$ cat config.mk
export PLATFORM = asap7
export DESIGN_NAME = dm_cache_ctrl
export DESIGN_NICKNAME = d
export VERILOG_FILES = /design/src/rtl/dm_cache_ctrl.sv
export SDC_FILE = /design/constraint.sdc
export NUM_CORES = 2
export LEC_CHECK = 0
export BUFFER_PORTS_ARGS = -buffer_cell BUFx2_ASAP7_75t_R
export CAP_MARGIN = 20
export CORE_MARGIN = 1
export CORE_UTILIZATION = 60
export CORNER = TC
export CTS_CLUSTER_SIZE = 28
export DETAILED_ROUTE_END_ITERATION = 16
export GPL_TIMING_DRIVEN = 1
export PLACE_DENSITY_LB_ADDON = 0.05
export SETUP_SLACK_MARGIN = 50.0
export SYNTH_ARGS = -nofsm -noshare
export SYNTH_HDL_FRONTEND = slang
export SYNTH_SLANG_ARGS = --single-unit
$ cat constraint.sdc
# times in ps, capacitances in fF
create_clock -name clk -period 1330 [get_ports clk]
set_input_delay 66.5 -clock clk [delete_from_list [all_inputs] [get_ports clk]]
set_output_delay 66.5 -clock clk [all_outputs]
set_load 5 [all_outputs]
$ cat src/rtl/dm_cache_ctrl.sv
// Direct-mapped, write-through / no-write-allocate cache controller with a
// line-refill FSM, a flush input and saturating hit/miss statistics.
module dm_cache_ctrl #(
  parameter int ADDR_W = 32,
  parameter int DATA_W = 32,
  parameter int WORDS  = 4,
  parameter int LINES  = 16,
  parameter int CNT_W  = 16
) (
  input  logic                    clk,
  input  logic                    rst_n,
  input  logic                    cpu_req,
  input  logic                    cpu_we,
  input  logic [ADDR_W-1:0]       cpu_addr,
  input  logic [DATA_W-1:0]       cpu_wdata,
  output logic [DATA_W-1:0]       cpu_rdata,
  output logic                    cpu_ready,
  output logic                    hit,
  input  logic                    flush,
  output logic                    mem_req,
  output logic                    mem_we,
  output logic [ADDR_W-1:0]       mem_addr,
  output logic [DATA_W-1:0]       mem_wdata,
  input  logic [DATA_W*WORDS-1:0] mem_rdata,
  input  logic                    mem_ack,
  output logic [CNT_W-1:0]        hit_cnt,
  output logic [CNT_W-1:0]        miss_cnt
);

  localparam int OFF_W = $clog2(WORDS);
  localparam int IDX_W = $clog2(LINES);
  localparam int TAG_W = ADDR_W - IDX_W - OFF_W;

  typedef enum logic [2:0] {IDLE, TAG, REFILL, WRMEM, RESP} state_t;

  state_t state, state_next;

  logic [DATA_W-1:0] data_mem  [LINES][WORDS];
  logic [TAG_W-1:0]  tag_store [LINES];
  logic [LINES-1:0]  valid;

  logic              we_l;
  logic [ADDR_W-1:0] addr_l;
  logic [DATA_W-1:0] wdata_l;
  logic              hit_l;

  logic [OFF_W-1:0]  off;
  logic [IDX_W-1:0]  idx;
  logic [TAG_W-1:0]  tag;
  logic              lookup_hit;
  logic [DATA_W-1:0] refill_word;

  function automatic logic [CNT_W-1:0] sat_inc(input logic [CNT_W-1:0] c);
    return (&c) ? c : c + 1'b1;
  endfunction

  assign off        = addr_l[OFF_W-1:0];
  assign idx        = addr_l[OFF_W+IDX_W-1:OFF_W];
  assign tag        = addr_l[ADDR_W-1:OFF_W+IDX_W];
  assign lookup_hit = valid[idx] && (tag_store[idx] == tag);

  always_comb begin
    refill_word = '0;
    for (int k = 0; k < WORDS; k++) begin
      if (off == k[OFF_W-1:0]) refill_word = mem_rdata[DATA_W*k +: DATA_W];
    end
  end

  always_comb begin
    state_next = state;
    case (state)
      IDLE:    if (!flush && cpu_req) state_next = TAG;
      TAG: begin
        if (we_l)            state_next = WRMEM;
        else if (lookup_hit) state_next = RESP;
        else                 state_next = REFILL;
      end
      REFILL:  if (mem_ack) state_next = RESP;
      WRMEM:   if (mem_ack) state_next = RESP;
      RESP:    state_next = IDLE;
      default: state_next = IDLE;
    endcase
  end

  always_ff @(posedge clk or negedge rst_n) begin
    if (!rst_n) state <= IDLE;
    else        state <= state_next;
  end

  // Control and registered outputs; everything here is cleared by reset.
  always_ff @(posedge clk or negedge rst_n) begin
    if (!rst_n) begin
      valid     <= '0;
      cpu_ready <= 1'b0;
      hit       <= 1'b0;
      mem_req   <= 1'b0;
      mem_we    <= 1'b0;
      cpu_rdata <= '0;
      mem_addr  <= '0;
      mem_wdata <= '0;
      hit_cnt   <= '0;
      miss_cnt  <= '0;
    end else begin
      cpu_ready <= 1'b0;
      case (state)
        IDLE: if (flush) valid <= '0;
        TAG: begin
          if (lookup_hit) hit_cnt  <= sat_inc(hit_cnt);
          else            miss_cnt <= sat_inc(miss_cnt);
          if (we_l) begin
            mem_addr  <= addr_l;
            mem_wdata <= wdata_l;
            mem_we    <= 1'b1;
            mem_req   <= 1'b1;
          end else if (lookup_hit) begin
            cpu_rdata <= data_mem[idx][off];
            hit       <= 1'b1;
            cpu_ready <= 1'b1;
          end else begin
            mem_addr  <= {addr_l[ADDR_W-1:OFF_W], {OFF_W{1'b0}}};
            mem_we    <= 1'b0;
            mem_req   <= 1'b1;
          end
        end
        REFILL: if (mem_ack) begin
          valid[idx] <= 1'b1;
          cpu_rdata  <= refill_word;
          mem_req    <= 1'b0;
          hit        <= 1'b0;
          cpu_ready  <= 1'b1;
        end
        WRMEM: if (mem_ack) begin
          mem_req   <= 1'b0;
          mem_we    <= 1'b0;
          hit       <= hit_l;
          cpu_ready <= 1'b1;
        end
        default: ;
      endcase
    end
  end

  // Request latch and cache arrays carry no reset; valid bits guard the arrays.
  always_ff @(posedge clk) begin
    case (state)
      IDLE: if (!flush && cpu_req) begin
        we_l    <= cpu_we;
        addr_l  <= cpu_addr;
        wdata_l <= cpu_wdata;
      end
      TAG: begin
        hit_l <= lookup_hit;
        if (we_l && lookup_hit) data_mem[idx][off] <= wdata_l;
      end
      REFILL: if (mem_ack) begin
        for (int k = 0; k < WORDS; k++) data_mem[idx][k] <= mem_rdata[DATA_W*k +: DATA_W];
        tag_store[idx] <= tag;
      end
      default: ;
    endcase
  end

endmodule
$ cat asap7_excerpts/config.mk
# From asap7/config.mk (excerpt)
# A value set with ?= is a default, which the design's own settings replace.
export DONT_USE_CELLS          = *x1p*_ASAP7* *xp*_ASAP7*
export DONT_USE_CELLS          += SDF* ICG*
export IO_PLACER_H             ?= M4
export IO_PLACER_V             ?= M5
export PLACE_DENSITY ?= 0.60
export MIN_ROUTING_LAYER       ?= M2
export MIN_CLK_ROUTING_LAYER   ?= M4
export MAX_ROUTING_LAYER       ?= M7
$ cat asap7_excerpts/tech.lef
# From asap7/lef/asap7_tech_1x_201209.lef (excerpt)
LAYER M1
  TYPE ROUTING ;
  DIRECTION VERTICAL ;
  PITCH 0.036 ;
  WIDTH 0.018 ;
END M1
LAYER M2
  TYPE ROUTING ;
  DIRECTION HORIZONTAL ;
  WIDTH 0.018 ;
  PITCH 0.045 0.036 ;
END M2
LAYER M3
  TYPE ROUTING ;
  DIRECTION VERTICAL ;
  PITCH 0.036 ;
  WIDTH 0.018 ;
END M3
LAYER M4
  TYPE ROUTING ;
  DIRECTION HORIZONTAL ;
  PITCH 0.048 ;
  WIDTH 0.024 ;
END M4
LAYER M5
  TYPE ROUTING ;
  DIRECTION VERTICAL ;
  PITCH 0.048 ;
  WIDTH 0.024 ;
END M5
LAYER M6
  TYPE ROUTING ;
  DIRECTION HORIZONTAL ;
  PITCH 0.064 ;
  WIDTH 0.032 ;
END M6
LAYER M7
  TYPE ROUTING ;
  DIRECTION VERTICAL ;
  PITCH 0.064 ;
  WIDTH 0.032 ;
  TYPE ROUTING ;
  DIRECTION VERTICAL ;
END M7
# From asap7/lef/asap7sc7p5t_28_R_1x_220121a.lef (excerpt)
SITE asap7sc7p5t
  CLASS CORE ;
  SIZE 0.054 BY 0.270 ;
END asap7sc7p5t
$ cat asap7_excerpts/setRC.tcl
# From asap7/setRC.tcl (excerpt)
# Resistance in kohm and capacitance in fF, per um of wire. Final timing uses extracted values instead.
set_layer_rc -layer M2 -resistance 4.62311E-02 -capacitance 1.84542E-01
set_layer_rc -layer M3 -resistance 3.63251E-02 -capacitance 1.53955E-01
set_layer_rc -layer M4 -resistance 2.03083E-02 -capacitance 1.89434E-01
set_layer_rc -layer M5 -resistance 1.93005E-02 -capacitance 1.71593E-01
set_layer_rc -layer M6 -resistance 1.18619E-02 -capacitance 1.76146E-01
set_layer_rc -layer M7 -resistance 1.25311E-02 -capacitance 1.47030E-01
set_wire_rc -signal -resistance 3.23151E-02 -capacitance 1.73323E-01
set_wire_rc -clock -resistance 5.13971E-02 -capacitance 1.44549E-01
$ cat asap7_excerpts/cells.lib
/* Excerpt of the cell library that the flow read, with its values unchanged. It holds, for a
   selection of cell families, the type with the most total area after synthesis. Some cells of the
   worst setup path after layout are included. Delay tables are given for some arcs of that path,
   cut to the rows and columns near its slews and loads. Of an arc's conditions, only those that set
   its delay on the path are kept. The other tables are samples, cut to their first index points.
   Units and nominal conditions, the same in each file, are given once. Everything else is left out.
   */
/* asap7/lib/NLDM/asap7sc7p5t_AO_RVT_TT_nldm_211120.lib.gz */
library (asap7sc7p5t_AO_RVT_TT_nldm_211120) {
  delay_model : table_lookup;
  capacitive_load_unit (1,ff);
  leakage_power_unit : "1pW";
  time_unit : "1ps";
  voltage_unit : "1V";
  nom_temperature : 25;
  nom_voltage : 0.7;
  operating_conditions (PVT_0P7V_25C) {
    process : 1;
    temperature : 25;
    voltage : 0.7;
  }
  lu_table_template (delay_template_7x7_x1) {
    variable_1 : input_net_transition;
    variable_2 : total_output_net_capacitance;
  }
  cell (AO22x1_ASAP7_75t_R) {
    area : 0.13122;
    pin (Y) {
      direction : output;
      function : "(A1 * A2) + (B1 * B2)";
      max_capacitance : 46.08;
      timing () {
        related_pin : "B2";
        timing_sense : positive_unate;
        timing_type : combinational;
        when : "(!A1 * A2 * B1)";
        cell_fall (delay_template_7x7_x1) {
          index_1 ("10, 20, 40");
          index_2 ("0.72, 1.44, 2.88, 5.76");
          values ( \
            "25.3277, 28.6138, 34.2984, 44.1288", \
            "28.4966, 31.7846, 37.349, 47.2748", \
            "34.4244, 37.735, 43.3268, 53.2789" \
          );
        }
      }
    }
    pin (A1) {
      direction : input;
      capacitance : 0.373286;
    }
    pin (A2) {
      direction : input;
      capacitance : 0.408576;
    }
    pin (B1) {
      direction : input;
      capacitance : 0.396932;
    }
    pin (B2) {
      direction : input;
      capacitance : 0.423442;
    }
  }
  cell (AOI21x1_ASAP7_75t_R) {
    area : 0.11664;
    leakage_power () {
      value : 126.959;
    }
    pin (Y) {
      direction : output;
      function : "(!A1 * !B) + (!A2 * !B)";
      max_capacitance : 23.04;
    }
    pin (A1) {
      direction : input;
      capacitance : 1.11252;
    }
    pin (A2) {
      direction : input;
      capacitance : 0.963289;
    }
    pin (B) {
      direction : input;
      capacitance : 1.13437;
    }
  }
}
/* asap7/lib/NLDM/asap7sc7p5t_INVBUF_RVT_TT_nldm_220122.lib.gz */
library (asap7sc7p5t_INVBUF_RVT_TT_nldm_211120) {
  lu_table_template (delay_template_7x7_x1) {
    variable_1 : input_net_transition;
    variable_2 : total_output_net_capacitance;
  }
  cell (BUFx2_ASAP7_75t_R) {
    area : 0.0729;
    leakage_power () {
      value : 136.426;
    }
    pin (Y) {
      direction : output;
      function : "A";
      max_capacitance : 92.16;
    }
    pin (A) {
      direction : input;
      capacitance : 0.534279;
    }
  }
  cell (BUFx3_ASAP7_75t_R) {
    area : 0.08748;
    pin (Y) {
      direction : output;
      function : "A";
      max_capacitance : 92.16;
      timing () {
        related_pin : "A";
        timing_sense : positive_unate;
        timing_type : combinational;
        cell_fall (delay_template_7x7_x1) {
          index_1 ("20, 40, 80");
          index_2 ("46.08, 92.16");
          values ( \
            "72.2073, 122.171", \
            "78.6843, 128.637", \
            "88.0221, 137.98" \
          );
        }
      }
    }
    pin (A) {
      direction : input;
      capacitance : 0.62959;
    }
  }
}
/* asap7/lib/NLDM/asap7sc7p5t_SEQ_RVT_TT_nldm_220123.lib */
library (asap7sc7p5t_SEQ_RVT_TT_nldm_220123) {
  power_lut_template (passive_power_template_7x1) {
    variable_1 : input_transition_time;
  }
  cell (DFFHQNx1_ASAP7_75t_R) {
    area : 0.2916;
    leakage_power () {
      value : 229.737;
    }
    pin (QN) {
      direction : output;
      function : "IQN";
      max_capacitance : 46.08;
    }
    pin (CLK) {
      direction : input;
      capacitance : 0.474736;
      internal_power () {
        when : "(!D * !QN)";
        fall_power (passive_power_template_7x1) {
          index_1 ("5, 10");
          values ( \
            "0.573837, 0.570405" \
          );
        }
      }
    }
    pin (D) {
      direction : input;
      capacitance : 0.558822;
    }
    ff (IQN,IQNN) {
      clocked_on : "CLK";
      next_state : "!D";
    }
  }
}
/* asap7/lib/NLDM/asap7sc7p5t_SIMPLE_RVT_TT_nldm_211120.lib.gz */
library (asap7sc7p5t_SIMPLE_RVT_TT_nldm_211120) {
  lu_table_template (delay_template_7x7_x1) {
    variable_1 : input_net_transition;
    variable_2 : total_output_net_capacitance;
  }
  cell (AND2x2_ASAP7_75t_R) {
    area : 0.08748;
    pin (Y) {
      direction : output;
      function : "(A * B)";
      max_capacitance : 92.16;
      timing () {
        related_pin : "A";
        timing_sense : positive_unate;
        timing_type : combinational;
        cell_fall (delay_template_7x7_x1) {
          index_1 ("160, 320");
          index_2 ("5.76, 11.52, 23.04");
          values ( \
            "65.762, 75.786, 94.7709", \
            "86.2756, 96.7841, 115.751" \
          );
        }
      }
    }
    pin (A) {
      direction : input;
      capacitance : 0.483326;
    }
    pin (B) {
      direction : input;
      capacitance : 0.526322;
    }
  }
  cell (AND3x1_ASAP7_75t_R) {
    area : 0.08748;
    leakage_power () {
      value : 100.76;
    }
    pin (Y) {
      direction : output;
      function : "(A * B * C)";
      max_capacitance : 46.08;
    }
    pin (A) {
      direction : input;
      capacitance : 0.589755;
    }
    pin (B) {
      direction : input;
      capacitance : 0.553015;
    }
    pin (C) {
      direction : input;
      capacitance : 0.55229;
    }
  }
  cell (NAND2x2_ASAP7_75t_R) {
    area : 0.1458;
    pin (Y) {
      direction : output;
      function : "(!A) + (!B)";
      max_capacitance : 92.16;
      timing () {
        related_pin : "B";
        timing_sense : negative_unate;
        timing_type : combinational;
        cell_rise (delay_template_7x7_x1) {
          index_1 ("80, 160, 320");
          index_2 ("23.04, 46.08");
          values ( \
            "79.8764, 125.16", \
            "108.551, 155.981", \
            "149.713, 212.42" \
          );
        }
      }
    }
    pin (A) {
      direction : input;
      capacitance : 1.92205;
    }
    pin (B) {
      direction : input;
      capacitance : 2.03952;
    }
  }
}
Word level (Yosys, flattened, before mapping):

Memory sizes are Yosys's and may differ from the RTL's. A register that Yosys moved wholly into a read port is not among the register bits.
Index checks and enable logic that the tools add are counted.

* register bits: 217
* bits in writable memories: 2464
* input port bits: 198
* output and inout bits: 132
* word-level logic and storage cells: 376
* memories: 2

Memory list
* data_mem: words 16, width 128, read ports 1, clocked after memory_dff 1, wr ports 1, line 38 `logic [DATA_W-1:0] data_mem [LINES][WORDS];`
* tag_store: words 16, width 26, read ports 1, clocked after memory_dff 1, wr ports 1, line 39 `logic [TAG_W-1:0] tag_store [LINES];`

* $add $sub $neg: 2
* $lt $le $gt $ge: 4
* equality and inequality tests: 16
* mux-type cells: 177
* bitwise gates (word level): 133
* reduce and logical (&&, ||, !) cells: 27

Operators by type and width (number)
* $mux W32: 12
* $mux W1: 145
* $mux W128: 1
* $or A1 B1 Y1: 128
* $bmux W32 S2: 1
* $demux W32 S2: 1
* $pmux W32 S2: 1
* $add A16 B1 Y16 const B: 2
* $mux W16: 2
* $pmux W16 S2: 1
* $reduce_and A16 Y1: 2
* $eq A26 B26 Y1: 1
* $or A16 B16 Y16: 1
* $reduce_and A3 Y1: 5
* $ne A2 B2 Y1 const B: 7
* $mux W3: 4
* $pmux W3 S3: 1
* $mux W4: 2
* $reduce_and A2 Y1: 4
* $reduce_bool A2 Y1: 4
* $eq A3 B2 Y1 const B: 2
* $pmux W1 S2: 3
* $logic_and A1 B1 Y1: 5
* $lt A4 B5 Y1 const B: 1
* 20 further kinds: 23

Logic depth before layout (Yosys ltp):

* word-level depth: 8
* gate-level depth with buffers: 17
* depth with buffers taken out: 10

Worst setup path after synthesis:

OpenSTA, ideal clock, no wires.

* path type: reg2reg
* start: reg (tool-made name)
* end: mem data_mem[0][28] in the netlist's numbering
* library setup time: 21.3 ps
* data arrival time: 515.7 ps
* required time: 1308.7 ps
* slack: 793.0 ps
* cell stages (with the launch flop): 15
* path buffers: 6
* clock period less this slack: 537.0 ps
* cell sequence: DFFHQNx1 BUFx6f BUFx3 BUFx2 OA211x2 OA33x2 AND3x1 OR4x1 OR5x1 BUFx3 BUFx4f OR4x1 BUFx2 AND3x1 AOI21x1

RTL lines (line)
* to (decl): 38

The excerpt's cells in the synthesized netlist:

Instances and area
* DFFHQNx1: number 2534, area 738.914 sq um
* AOI21x1: number 2393, area 279.120 sq um
* AND3x1: number 2216, area 193.856 sq um
* AND2x2: number 1059, area 92.641 sq um
* BUFx2: number 1254, area 91.417 sq um
* BUFx3: number 186, area 16.271 sq um
* AO22x1: number 41, area 5.380 sq um
* NAND2x2: number 30, area 4.374 sq um
* types not in the excerpt (39): number 4942, area 509.775 sq um
* all cells: number 14655, area 1931.748 sq um

Worst setup path after layout, arc by arc:

Loads are pin plus wire capacitance. Wire resistance can move a delay away from a plain table lookup.

* path type: reg2reg
* clock arrival at the launching flip-flop: 124.9 ps

Arc by arc
* DFFHQNx3: arc CLK to QN, edge in and out rise to rise, wire delay to the input 0.0 ps, slew at the input 18.1 ps, load 58.32 fF, arc delay 137.9 ps
* INVx11: arc A to Y, edge in and out rise to fall, wire delay to the input 23.5 ps, slew at the input 219.0 ps, load 84.27 fF, arc delay 54.8 ps
* AND2x2: arc A to Y, edge in and out fall to fall, wire delay to the input 63.5 ps, slew at the input 235.9 ps, load 6.02 fF, arc delay 75.5 ps
* AO22x1: arc B2 to Y, edge in and out fall to fall, wire delay to the input 1.2 ps, slew at the input 31.6 ps, load 2.00 fF, arc delay 37.3 ps
* OA211x2: arc A2 to Y, edge in and out fall to fall, wire delay to the input 0.1 ps, slew at the input 20.3 ps, load 0.78 fF, arc delay 34.1 ps
* OR4x1: arc D to Y, edge in and out fall to fall, wire delay to the input 0.1 ps, slew at the input 17.6 ps, load 2.00 fF, arc delay 45.6 ps
* AO211x2: arc C to Y, edge in and out fall to fall, wire delay to the input 0.4 ps, slew at the input 23.7 ps, load 2.19 fF, arc delay 29.4 ps
* OR5x1: arc E to Y, edge in and out fall to fall, wire delay to the input 0.6 ps, slew at the input 16.3 ps, load 6.62 fF, arc delay 74.1 ps
* BUFx3: arc A to Y, edge in and out fall to fall, wire delay to the input 1.0 ps, slew at the input 58.5 ps, load 54.49 fF, arc delay 71.9 ps
* OR4x1: arc B to Y, edge in and out fall to fall, wire delay to the input 33.3 ps, slew at the input 176.4 ps, load 27.91 fF, arc delay 149.0 ps
* NAND2x2: arc B to Y, edge in and out fall to rise, wire delay to the input 10.2 ps, slew at the input 220.3 ps, load 39.84 fF, arc delay 155.3 ps
* AOI21x1: arc A2 to Y, edge in and out rise to fall, wire delay to the input 22.7 ps, slew at the input 241.4 ps, load 0.86 fF, arc delay 26.7 ps

* data arrival time: 1173.2 ps
* required time: 1437.6 ps
* slack: 264.4 ps

==> out/qor.txt <==
Util after Layout: 62.9%
Vias in the first global route: 128000
CP peak stage delay: 155 ps
Grt M3 use: 40.4%
CP top delay family: simple AND/OR/NAND/NOR gates
Root buffer cell: BUFx16f
Clock-pin slew on the worst setup and hold paths: 18 ps
Slew Viols, Final: 239
Top_reg_cell synth: DFFHQNx1
CP Launch Type: register
Die ar.: 3450 um^2
WP data required: 1438 ps
M4 GRT Util: 9.18%
Io pins: 330
Syn Inst Count: 14700
Top Usage Layer GRT: M2
Drt total wl: 62300 um
CP Buf/Inv Count: 2
Crit path cell chain: INVx11 -> AND2x2 -> AO22x1 -> OA211x2 -> OR4x1 -> AO211x2 -> OR5x1 -> BUFx3 -> OR4x1 -> NAND2x2 -> AOI21x1
Overall Global Routing Usage: 20.6%
Vias: 150000
CTS tree: done
Final setup viols: 0
Final antenna-violating net count: 0
Setup bufs post-CTS: 0
Crit path kind: register to register
Period utilization: 80.1%
Most frequent CP cell: OR4x1
Initial Utilization: 60.4%
Worst hold slack: 9.57 ps
HPWL after DPL: 38300 um
Pleak: 1840 nW
Min Tclk post-route: 1066 ps
Total CTS buffers: 151
Row count: 209
Mapped cell area: 1930 um^2
CTS Hold Buffers Added: 357
Synth async-reset ratio: 5.62%
RSZ-0062 raised after global routing: no
Final setup TNS: 0 ps
Netlist cell types: 47
First-pass GRT wire length: 86000 um
Final hold violation count: 0
Maxcap violations: 0
Fmax: 0.938 GHz
M2 Usage GRT: 44.8%
WL/cell: 4.09 um
Detailed Routing Iterations Pass 1: 6
CTS sink cnt: 2685
Status: finished, violations left
Peak VDD IR: 3.40 mV
Design Power: 13.3 mW
Setup WS post-layout: 264 ps
Clock Skew: 17.7 ps
Sequential-to-total area share from yosys stat: 41.2%
Yosys warning total: 1
DP Worst Slack: 368 ps
Crit path capture type: register
Largest net degree at the start of global routing: 161
Share of layout cells above drive strength 1: 26.0%
Chip Width: 58.7 um
Power density cells: 6610 nW/um^2
Synthesized flop and latch total: 2685
Worst-Margin Slew: 400 ps
Area growth syn-to-layout: 4.18%
Nets@finish: 14700
Grt total ovfl: 0
Fillers: 16000
Syn avg cell area: 0.132 um^2
IO Port Bufs: 329
CORE AREA: 3200 um^2
Commonest non-fill, non-tap cell in the layout: DFFHQNx1
Antenna cells: 0
Via density: 9.84
Clk buf depth: 4
Chip height: 58.7 um
Maximum fanout along the worst path: 82
DR iter-0 viols: 3886
Max stage delay cell, worst path: NAND2x2
Clock latency on the worst-skew pair: 131 ps
Drt drc: 0
Most frequent cells in the layout: 2528 x DFFHQNx1, 2393 x AOI21x1, 2216 x AND3x1
Violated checks: max-slew violations
CTS H-Tree Depth: 4
Crit path DAT: 1173 ps
RD Place Congestion: 0.620
Worst min-delay path category: input port to async pin
Max-slew headroom: -24.9%
[Yosys cell counts, drive strengths merged (275+ instances only)]
| master | number | share of area [%] |
|---|---|---|
| BUF | 1528 | 6.2 |
| OR3 | 275 | 1.2 |
| AOI21 | 2393 | 14 |
| NAND2 | 741 | 3.4 |
| DFFHQN | 2534 | 38 |
| AND2 | 1060 | 4.8 |
| OA211 | 490 | 3.0 |
| OA21 | 732 | 3.9 |
| AO21 | 968 | 4.4 |
| AND3 | 2216 | 10 |
| OAI21 | 508 | 3.1 |
| INV | 540 | 1.2 |
[final cells by class]
class / count / area [um^2] / share of cell area (%)
clock buffer: 244 / 81.0 / 4.03
timing repair buffer: 1076 / 92.9 / 4.62
multi-input combinational: 9901 / 992 / 49.3
tie: 151 / 6.60 / 0.328
inverter: 540 / 24.0 / 1.19
tap: 629 / 18.3 / 0.911
sequential: 2685 / 796 / 39.6
clock inverter: 16 / 1.60 / 0.0797
[worst reg2reg max path: stages, from the launching register on]
cell      delay (ps)
DFFHQNx3         138
INVx11            78
AND2x2           139
AO22x1            39
OA211x2           34
OR4x1             46
AO211x2           30
OR5x1             75
BUFx3             73
OR4x1            182
NAND2x2          165
AOI21x1           49
[flip-flops by register name, indices dropped and copies added (netlist names), 3 cells and up, named ones only]
signal and cells:
mem_wdata 32, valid 16, tag_store 416, hit_cnt 16, state 3, addr_l 32
data_mem 2048, wdata_l 32, miss_cnt 16, mem_addr 32, cpu_rdata 32
[final timing paths]
check | from | end | slack, ps | cells past startpoint
max in group asynchronous | rst_n | mem_wdata[9] | 1194 | 5
setup / recovery | register | data_mem[5][58] | 264 | 11
hold / removal | rst_n | state[2] | 10 | 5
min in group clk | cpu_addr[2] | register | 20 | 5
setup reg to reg | register | data_mem[5][58] | 264 | 11
hold reg to reg | tag_store[1][8] | tag_store[1][8] | 52 | 1
[metrics by stage]
step / std cells / instance area (um^2)
after floorplan: 14800 / 1940
after global placement: 14600 / 1890
after detailed placement: 14600 / 1900
after CTS: 15200 / 2010
after global routing: 15200 / 2010
final: 15200 / 2010
[routing by layer]
metal | vias up | part of all wire [%] | wire (um)
M1 | 50300 | - | -
M2 | 83300 | 30 | 18900
M3 | 14600 | 46 | 28900
M4 | 1691 | 18 | 11000
M5 | 70 | 5.4 | 3340
M6 | 14 | 0.18 | 114
M7 | - | 0.063 | 39
[power breakdown]
part / switching (mW) / internal [mW]
combinational: 3.62 / 2.71
clock: 0.874 / 1.35
sequential: 0.618 / 4.12
[logic make-up (layout without fill, tap and decap cells)]
| family | after synthesis | in the layout | synth area share [%] |
|---|---|---|---|
| compound gates | 5240 | 5240 | 29.9 |
| simple gates | 4628 | 4628 | 21.2 |
| flops | 2685 | 2685 | 41.2 |
| buf+inv | 2068 | 1876 | 7.45 |
| xor+xnor | 33 | 33 | 0.274 |
| other cells | 1 | 151 | 0.00226 |
Power figures use the tool's default switching activity.
